## src/rtl/pipe_ctrl_unit_pkg.sv

```systemverilog
// Shared RV32I opcode constants, the decoded control bundle and the M-extension stall states.
package pipe_ctrl_unit_pkg;

  localparam logic [6:0] OPCODE_R     = 7'b0110011;
  localparam logic [6:0] OPCODE_I     = 7'b0010011;
  localparam logic [6:0] OPCODE_L     = 7'b0000011;
  localparam logic [6:0] OPCODE_S     = 7'b0100011;
  localparam logic [6:0] OPCODE_B     = 7'b1100011;
  localparam logic [6:0] OPCODE_JAL   = 7'b1101111;
  localparam logic [6:0] OPCODE_JALR  = 7'b1100111;
  localparam logic [6:0] OPCODE_LUI   = 7'b0110111;
  localparam logic [6:0] OPCODE_AUIPC = 7'b0010111;

  localparam logic [6:0] FUNCT7_MULDIV = 7'b0000001;

  typedef enum logic {
    IDLE    = 1'b0,
    MD_BUSY = 1'b1
  } md_state_e;

  typedef struct packed {
    logic       branch;
    logic       jump;
    logic       jalr;
    logic [1:0] utype;     // {LUI, AUIPC}
    logic [1:0] aluop;
    logic       alusrc;
    logic       memread;
    logic       memwrite;
    logic       memtoreg;
    logic       regwrite;
    logic       muldiv;
  } ctrl_t;

endpackage

```

## src/rtl/pipe_ctrl_unit_decode.sv

```systemverilog
// Combinational RV32I decoder: instruction -> control bundle and register-use flags.
// Optional M-extension recognition is enabled by RV32M_EN.
module ctrl_decode
  import pipe_ctrl_unit_pkg::*;
(
  input  logic [31:0] inst,
  output ctrl_t       ctrl,
  output logic        use_rs1,
  output logic        use_rs2
);

  logic [6:0] opc;
  logic [6:0] funct7;
  logic is_r, is_i, is_l, is_s, is_b, is_jal, is_jalr, is_lui, is_auipc, known;
  logic unused_bits;

  assign opc    = inst[6:0];
  assign funct7 = inst[31:25];

  assign is_r     = (opc == OPCODE_R);
  assign is_i     = (opc == OPCODE_I);
  assign is_l     = (opc == OPCODE_L);
  assign is_s     = (opc == OPCODE_S);
  assign is_b     = (opc == OPCODE_B);
  assign is_jal   = (opc == OPCODE_JAL);
  assign is_jalr  = (opc == OPCODE_JALR);
  assign is_lui   = (opc == OPCODE_LUI);
  assign is_auipc = (opc == OPCODE_AUIPC);
  assign known    = is_r | is_i | is_l | is_s | is_b | is_jal | is_jalr | is_lui | is_auipc;

  // Register fields are consumed by the hazard logic in the parent, not here.
`ifdef RV32M_EN
  assign unused_bits = ^inst[24:7];
`else
  assign unused_bits = ^{funct7, inst[24:7]};
`endif

  always_comb begin
    ctrl          = '0;
    ctrl.branch   = is_b;
    ctrl.jump     = is_jal;
    ctrl.jalr     = is_jalr;
    ctrl.utype    = {is_lui, is_auipc};
    // ALUOp is gated by known so an unknown opcode yields an all-zero bundle.
    ctrl.aluop[1] = known & ~(is_l | is_s | is_b);
    ctrl.aluop[0] = known & ~(is_l | is_s | is_r);
    ctrl.alusrc   = is_i | is_l | is_s | is_lui | is_auipc;
    ctrl.memread  = is_l;
    ctrl.memwrite = is_s;
    ctrl.memtoreg = is_l;
    ctrl.regwrite = is_r | is_i | is_l | is_lui | is_auipc | is_jal | is_jalr;
`ifdef RV32M_EN
    ctrl.muldiv   = is_r & (funct7 == FUNCT7_MULDIV);
`else
    ctrl.muldiv   = 1'b0;
`endif
  end

  assign use_rs1 = is_r | is_i | is_l | is_s | is_b | is_jalr;
  assign use_rs2 = is_r | is_s | is_b;

endmodule

```

## src/rtl/pipe_ctrl_unit.sv

```systemverilog
// Pipeline control: ID decode registered into ID/EX, load-use stall, redirect flush and,
// when RV32M_EN is defined, a multi-cycle MUL/DIV hold of the ID/EX register.
module pipe_ctrl_unit
  import pipe_ctrl_unit_pkg::*;
#(
  parameter int unsigned XLEN       = 32,
  parameter int unsigned MULDIV_LAT = 4,
  parameter int unsigned CNT_W      = 4
) (
  input  logic        clk,
  input  logic        rst_n,
  input  logic [31:0] id_inst,
  input  logic        id_valid,
  input  logic        ex_redirect,
  output logic        pc_hold,
  output logic        if_id_flush,
  output logic        ex_valid,
  output logic [4:0]  ex_rd,
  output logic        ex_branch,
  output logic        ex_jump,
  output logic        ex_jalr,
  output logic [1:0]  ex_utype,
  output logic [1:0]  ex_aluop,
  output logic        ex_alusrc,
  output logic        ex_memread,
  output logic        ex_memwrite,
  output logic        ex_memtoreg,
  output logic        ex_regwrite,
  output logic        ex_muldiv
);

  if (XLEN != 32) begin : g_xlen_chk
    $error("pipe_ctrl_unit: XLEN must be 32");
  end
  if (MULDIV_LAT < 1 || MULDIV_LAT > 15) begin : g_lat_chk
    $error("pipe_ctrl_unit: MULDIV_LAT must be 1..15");
  end
  if ((64'd1 << CNT_W) <= 64'(MULDIV_LAT)) begin : g_cnt_chk
    $error("pipe_ctrl_unit: 2**CNT_W must exceed MULDIV_LAT");
  end

  ctrl_t      dec;
  logic       use_rs1, use_rs2;
  logic [4:0] id_rs1, id_rs2, id_rd;
  logic       load_use, md_busy;

  ctrl_t      ex_ctrl_q, ex_ctrl_d;
  logic       ex_valid_q, ex_valid_d;
  logic [4:0] ex_rd_q, ex_rd_d;

  ctrl_decode u_decode (
    .inst    (id_inst),
    .ctrl    (dec),
    .use_rs1 (use_rs1),
    .use_rs2 (use_rs2)
  );

  assign id_rs1 = id_inst[19:15];
  assign id_rs2 = id_inst[24:20];
  assign id_rd  = id_inst[11:7];

  assign load_use = ex_valid_q & ex_ctrl_q.memread & (ex_rd_q != 5'd0) & id_valid &
                    ((use_rs1 & (id_rs1 == ex_rd_q)) | (use_rs2 & (id_rs2 == ex_rd_q)));

`ifdef RV32M_EN
  md_state_e       state_q, state_d;
  logic [CNT_W-1:0] cnt_q, cnt_d;

  assign md_busy = (state_q == MD_BUSY);

  // Enter MD_BUSY on the same edge the MUL/DIV op is loaded into ID/EX.
  always_comb begin
    state_d = state_q;
    cnt_d   = cnt_q;
    case (state_q)
      IDLE: begin
        if (!ex_redirect && !load_use && id_valid && dec.muldiv && (MULDIV_LAT > 1)) begin
          state_d = MD_BUSY;
          cnt_d   = CNT_W'(MULDIV_LAT - 1);
        end
      end
      MD_BUSY: begin
        cnt_d = cnt_q - CNT_W'(1);
        if (cnt_q == CNT_W'(1)) begin
          state_d = IDLE;
        end
      end
      default: begin
        state_d = IDLE;
        cnt_d   = '0;
      end
    endcase
  end

  always_ff @(posedge clk or negedge rst_n) begin
    if (!rst_n) begin
      state_q <= IDLE;
      cnt_q   <= '0;
    end else begin
      state_q <= state_d;
      cnt_q   <= cnt_d;
    end
  end
`else
  assign md_busy = 1'b0;
`endif

  // A busy MUL/DIV outranks redirect: it cannot itself redirect, so the request is dropped.
  always_comb begin
    pc_hold     = 1'b0;
    if_id_flush = 1'b0;
    ex_ctrl_d   = ex_ctrl_q;
    ex_valid_d  = ex_valid_q;
    ex_rd_d     = ex_rd_q;
    if (md_busy) begin
      pc_hold = 1'b1;
    end else if (ex_redirect) begin
      if_id_flush = 1'b1;
      ex_ctrl_d   = '0;
      ex_valid_d  = 1'b0;
      ex_rd_d     = '0;
    end else if (load_use) begin
      pc_hold    = 1'b1;
      ex_ctrl_d  = '0;
      ex_valid_d = 1'b0;
      ex_rd_d    = '0;
    end else begin
      ex_valid_d = id_valid;
      ex_ctrl_d  = id_valid ? dec : '0;
      ex_rd_d    = id_valid ? id_rd : 5'd0;
    end
  end

  always_ff @(posedge clk or negedge rst_n) begin
    if (!rst_n) begin
      ex_ctrl_q  <= '0;
      ex_valid_q <= 1'b0;
      ex_rd_q    <= '0;
    end else begin
      ex_ctrl_q  <= ex_ctrl_d;
      ex_valid_q <= ex_valid_d;
      ex_rd_q    <= ex_rd_d;
    end
  end

  assign ex_valid    = ex_valid_q;
  assign ex_rd       = ex_rd_q;
  assign ex_branch   = ex_ctrl_q.branch;
  assign ex_jump     = ex_ctrl_q.jump;
  assign ex_jalr     = ex_ctrl_q.jalr;
  assign ex_utype    = ex_ctrl_q.utype;
  assign ex_aluop    = ex_ctrl_q.aluop;
  assign ex_alusrc   = ex_ctrl_q.alusrc;
  assign ex_memread  = ex_ctrl_q.memread;
  assign ex_memwrite = ex_ctrl_q.memwrite;
  assign ex_memtoreg = ex_ctrl_q.memtoreg;
  assign ex_regwrite = ex_ctrl_q.regwrite;
  assign ex_muldiv   = ex_ctrl_q.muldiv;

endmodule
```

## config.mk

```make
export PLATFORM = asap7
export DESIGN_NAME = pipe_ctrl_unit
export DESIGN_NICKNAME = d
export VERILOG_FILES = /design/src/rtl/pipe_ctrl_unit_pkg.sv /design/src/rtl/pipe_ctrl_unit_decode.sv /design/src/rtl/pipe_ctrl_unit.sv
export SDC_FILE = /design/constraint.sdc
export NUM_CORES = 1
export LEC_CHECK = 0
export ABC_AREA = 1
export BUFFER_PORTS_ARGS = -buffer_cell BUFx2_ASAP7_75t_R
export CORE_ASPECT_RATIO = 0.7
export CORE_MARGIN = 0.5
export CORE_UTILIZATION = 25
export CORNER = TC
export CTS_BUF_LIST = BUFx4_ASAP7_75t_R
export DETAILED_ROUTE_END_ITERATION = 8
export MAX_ROUTING_LAYER = M5
export PLACE_DENSITY_LB_ADDON = 0.15
export SLEW_MARGIN = 15
export SYNTH_ARGS = -nofsm -noshare
export SYNTH_HDL_FRONTEND = slang
export SYNTH_SLANG_ARGS = --single-unit
```

## constraint.sdc

```tcl
# times in ps, capacitances in fF
create_clock -name clk -period 255 [get_ports clk]
set_input_delay 63.75 -clock clk [delete_from_list [all_inputs] [get_ports clk]]
set_output_delay 63.75 -clock clk [all_outputs]
set_load 2 [all_outputs]
```

# Word-level counts from Yosys, hierarchy flattened
# Cells that the tools add are included.
# word_totals
word_cells	69
output_inout_bits	21
reg_bits	19
input_bits	36
# op_classes
n_reduce_logical	1
eq_ne	11
mux	11
bitwise_logic	33
# ops
op	n
13-bit two-way mux	3
1-bit OR	23
7-bit by 6-bit equality test with 1-bit output (second input constant)	3
7-bit equality test (second input constant)	3
5-bit two-way mux	3
7-bit by 5-bit equality test with 1-bit output (second input constant)	2
5-bit equality test	2
1-bit AND	8
7-bit by 2-bit equality test with 1-bit output (second input constant)	1
1-bit two-way mux	5
5-bit nonzero test	1
1-bit NOT	2

# Logic depth before layout (Yosys ltp)
# depth
ltp_word	13
depth_mapped	9
ltp_nobuf	9

# Hierarchy
# From an unflattened synthesis, not the netlist that was laid out.
# unflattened
cells_unflattened	160
area_unflattened_um2	22.176
# modules_own_cells
mod	seq_area_each_um2	instances	cells_each	area_per_inst_um2
pipe_ctrl_unit	7.203	1	110	16.825
ctrl_decode	0.000	1	50	5.351

# Least setup slack after synthesis
# Ideal clock, no wire load.
# synth_timing
kind	input to register
from	input id_inst[6]
to	register ex_ctrl_q, in the netlist ex_aluop[0]
setup_time_ps	19.9
path_slack_ps	-16.3
required_ps	235.1
n_path_buf	2
t_arrival_ps	251.4
cell_stages	9
path_cell_list	BUFx6f > INVx2 > NAND2x1 > NOR2x1 > OA21x2 > OAI21x1 > OAI21x1 > BUFx12f > NOR2x2
# synth_rtl
element	line	text
start: declaration	pipe_ctrl_unit.sv:12	input logic [31:0] id_inst,
end signal: assignment	pipe_ctrl_unit.sv:140	ex_ctrl_q <= ex_ctrl_d;
end: declaration	pipe_ctrl_unit.sv:47	ctrl_t ex_ctrl_q, ex_ctrl_d;

# Worst setup path after layout
# layout_timing
from	register ex_rd_q[1] (netlist: ex_rd[1])
to	output pc_hold
# layout_via
elab_chain_len	6
elab_cells_between_ends	11
cone_classes	eq/ne (2); mux (2); bitwise (6); reduce/logical (1)
# layout_rtl
element	line	text
start: declaration	pipe_ctrl_unit.sv:49	logic [4:0] ex_rd_q, ex_rd_d;
start signal: assignment	pipe_ctrl_unit.sv:142	ex_rd_q <= ex_rd_d;
5-bit equality test / 5-bit nonzero test (equally long branches)	pipe_ctrl_unit.sv:63, pipe_ctrl_unit.sv:62	
1-bit AND (on tied branches)	pipe_ctrl_unit.sv:63, pipe_ctrl_unit.sv:62	
1-bit OR / 1-bit AND (equally long branches)	pipe_ctrl_unit.sv:63, pipe_ctrl_unit.sv:62	
1-bit AND (*)	pipe_ctrl_unit.sv:62	assign load_use = ex_valid_q & ex_ctrl_q.memread & (ex_rd_q != 5'd0) & id_valid &
1-bit two-way mux (*)	pipe_ctrl_unit.sv:122	end else if (load_use) begin
1-bit two-way mux (*)	pipe_ctrl_unit.sv:117	end else if (ex_redirect) begin
end: declaration	pipe_ctrl_unit.sv:15	output logic pc_hold,
# Every way passes the cells marked *; elsewhere a longest branch is shown, timed or not.

==> out/metrics.yaml <==
status: "complete, but fails checks"
violations: "negative setup slack"
post-route-period-util_pct: 124
internal_power_uw: 96.3
synth_compound_area_share_pct: 7.69
grt_pass1_vias: 1142
cts_hold_buf: 0
rsz0062_at_grt: "true"
post_drt_wl_per_cell_um: 1.11
finalMaxSlewViolations: 0
root_buffer: "BUFx4"
totalWireLength_um: 293
drc: 0
fillers: 368
netSwitchingPower_uw: 48.9
cp-end-kind: "primary output"
synth_comb_area_leader: "simple AND/OR/NAND/NOR gates"
synthFlopType: "DFFASRHQNx1"
setup_viol: 18
pwr-share-seq_pct: 33.3
path_cells: "BUFx3 > AOI22x1 > NAND2x1 > NOR2x1 > AOI21x1 > NOR3x1 > BUFx3"
viasPerCell: 4.63
cts_tree: "built"
synthAdderAreaFrac_pct: 0
synthXorXnorAreaFrac_pct: 7.51
netlist_area_um2: 17.1
clk_latency_ps: 50
fin_cells: 263
grt_max_degree: 18
setup_ws_ps: -60.7
route.m4.wl_um: 20
vias: 1219
place_area_um2: 24.0
crit_arrival_ps: 252
irDropWorstVdd_mv: 2.18
first_iter_violations: 4
yosys.area_share.simple_pct: 34.0
portBuffers: 45
pwr_density_cell_nw_per_um2: 5860
final_core_utilization_pct: 37.4
diodes: 0
required_ps: 191
clockBufferDepth: 2
max_slew_margin_pct: 76.7
antenna_left: 0
gp_congestion: 0.535
hpwlAfterDp_um: 265
final_hold_viol_count: 0
synthToLayoutAreaGrowth_pct: 45.3
dr.pass1.iters: 2
nets: 250
pin_count: 57
ys_types: 28
leakage_uw: 0.0194
yosysSeqAreaShare_pct: 37.7
pwr-share-clk_pct: 35.8
cap_violations: 0
slowest_delay_ps: 74
switching_share_pct: 33.7
cts_buffers: 3
dieWidth_um: 10.9
row_count: 25
worstPathMaxFanout: 3
worstMarginPinSlew_ps: 74.4
worstSetupPathType: "reg2out"
synth_warnings: 1
pwr-share-comb_pct: 30.9
routedLengthm2_um: 133
cp-start-kind: "register"
layout_commonest_cell: "BUFx2"
fin_setup_tns_ps: -235
synthArstFlopShare_pct: 100
htree_levels: 1
grtUsageTotal_pct: 5.75
grt-ovfl-total: 0
clk_pin_slew_ps: 20
drive_gt1_share_pct: 49.3
clock.fmax_ghz: 3.17
die_y_um: 7.91
most-common-layout-cells: "BUFx2 (44), INVx1 (27), BUFx3 (21)"
avgSynthCellArea_um2: 0.131
wl_m3_um: 119
fin_crit_ps: 316
initial_core_util_pct: 25.7
ys_ff_latch: 17
die-area_um2: 86.1
core_area_um2: 66.3
cts_sinks: 17
grt_pass1_wl_um: 477
fin_skew_ps: 2.34
crit_top_cell: "BUFx3"
final_area_um2: 24.8
syn_inst: 130
pre_cts_ws_ps: -35.6
place_inst: 257
min_path_type: "in2async"
cp_slowest_cell: "DFFASRHQNx1"
logic make-up after synthesis:
family	count (synthesis)
AND/OR/NAND/NOR	54
buffers and inverters	38
flip-flops	17
AO/OA/AOI/OAI	11
XOR/XNOR	8
other	2
repair_timing:
item	CTS	global route
pin swaps	3	0
setup buffers	1	0
setup endpoints to repair	8	18
resized for setup	4	3
cloned	1	0
registers in the layout, summed over array words and instances (netlist names):
| name | count |
|---|---|
| ex_aluop | 2 |
| ex_alusrc | 1 |
| ex_branch | 1 |
| ex_jalr | 1 |
| ex_jump | 1 |
| ex_memread | 1 |
| ex_memwrite | 1 |
| ex_rd | 5 |
| ex_regwrite | 1 |
| ex_utype | 2 |
| ex_valid | 1 |
metal layers:
metal,track usage [%],part of all wire [%]
M2,10.5,45
M3,7.71,41
M4,1.84,6.8
M5,1.77,6.5
M6,-,0
M7,-,0
Yosys cell counts, types with 2 or more instances:
cell	number	area, um2
NOR2x2	9	1.31
NOR3x1	3	0.481
AND3x1	3	0.262
BUFx2	3	0.219
XOR2x2	7	1.12
AOI21x1	2	0.233
INVx1	29	1.27
NOR2x1	14	1.22
OA21x2	2	0.204
INVx2	3	0.175
NAND2x1	15	1.31
DFFASRHQNx1	17	6.44
AOI22x1	2	0.292
OAI21x1	5	0.583
OR3x1	3	0.262
area by class of cell:
type / count / area, um2 / area share, %
Multi-Input combinational cell: 73 / 8.63 / 34.8
Sequential cell: 17 / 6.44 / 26.0
Timing Repair Buffer: 68 / 5.48 / 22.1
Inverter: 33 / 1.59 / 6.41
Tap cell: 50 / 1.46 / 5.88
Tie cell: 18 / 0.787 / 3.17
Clock buffer: 4 / 0.408 / 1.65
power by group through the flow:
stage               clock, uW  combinational, uW  sequential (uW)
floorplan                   0               27.2             49.7
global placement            0               43.7             49.8
detailed placement          0               43.7             49.8
CTS                      53.8               44.7             48.4
global route             55.3               47.2             48.5
finish                   51.9               44.9             48.4
worst paths after layout:
check                           slack (ps)   startpoint  cells after the start          end
max in group asynchronous              217        rst_n                      1     ex_rd[4]
worst max-delay path                   -61     ex_rd[1]                      7      pc_hold
min in group clk                        30  id_inst[10]                      3     ex_rd[3]
worst min-delay path                    17        rst_n                      1  ex_utype[0]
worst min register to register         142   ex_memread                      6     ex_valid
worst max register to register         -13     ex_rd[1]                      9  ex_aluop[1]
per-stage QoR:
stage | hold slack (ps) | power (uW)
after detailed placement | 76.3 | 93.5
after global routing | 19.6 | 151
after global placement | 76.4 | 93.5
after CTS | 18.6 | 147
after floorplan | 42.6 | 76.9
final | 17.1 | 145
worst max-delay path, delay by kind of cell (launching register included):
family          cells  cell delay, ps
flops               1              74
buf+inv             2              50
simple gates        3              47
compound gates      2              29
(Power assumes the default switching activity.)
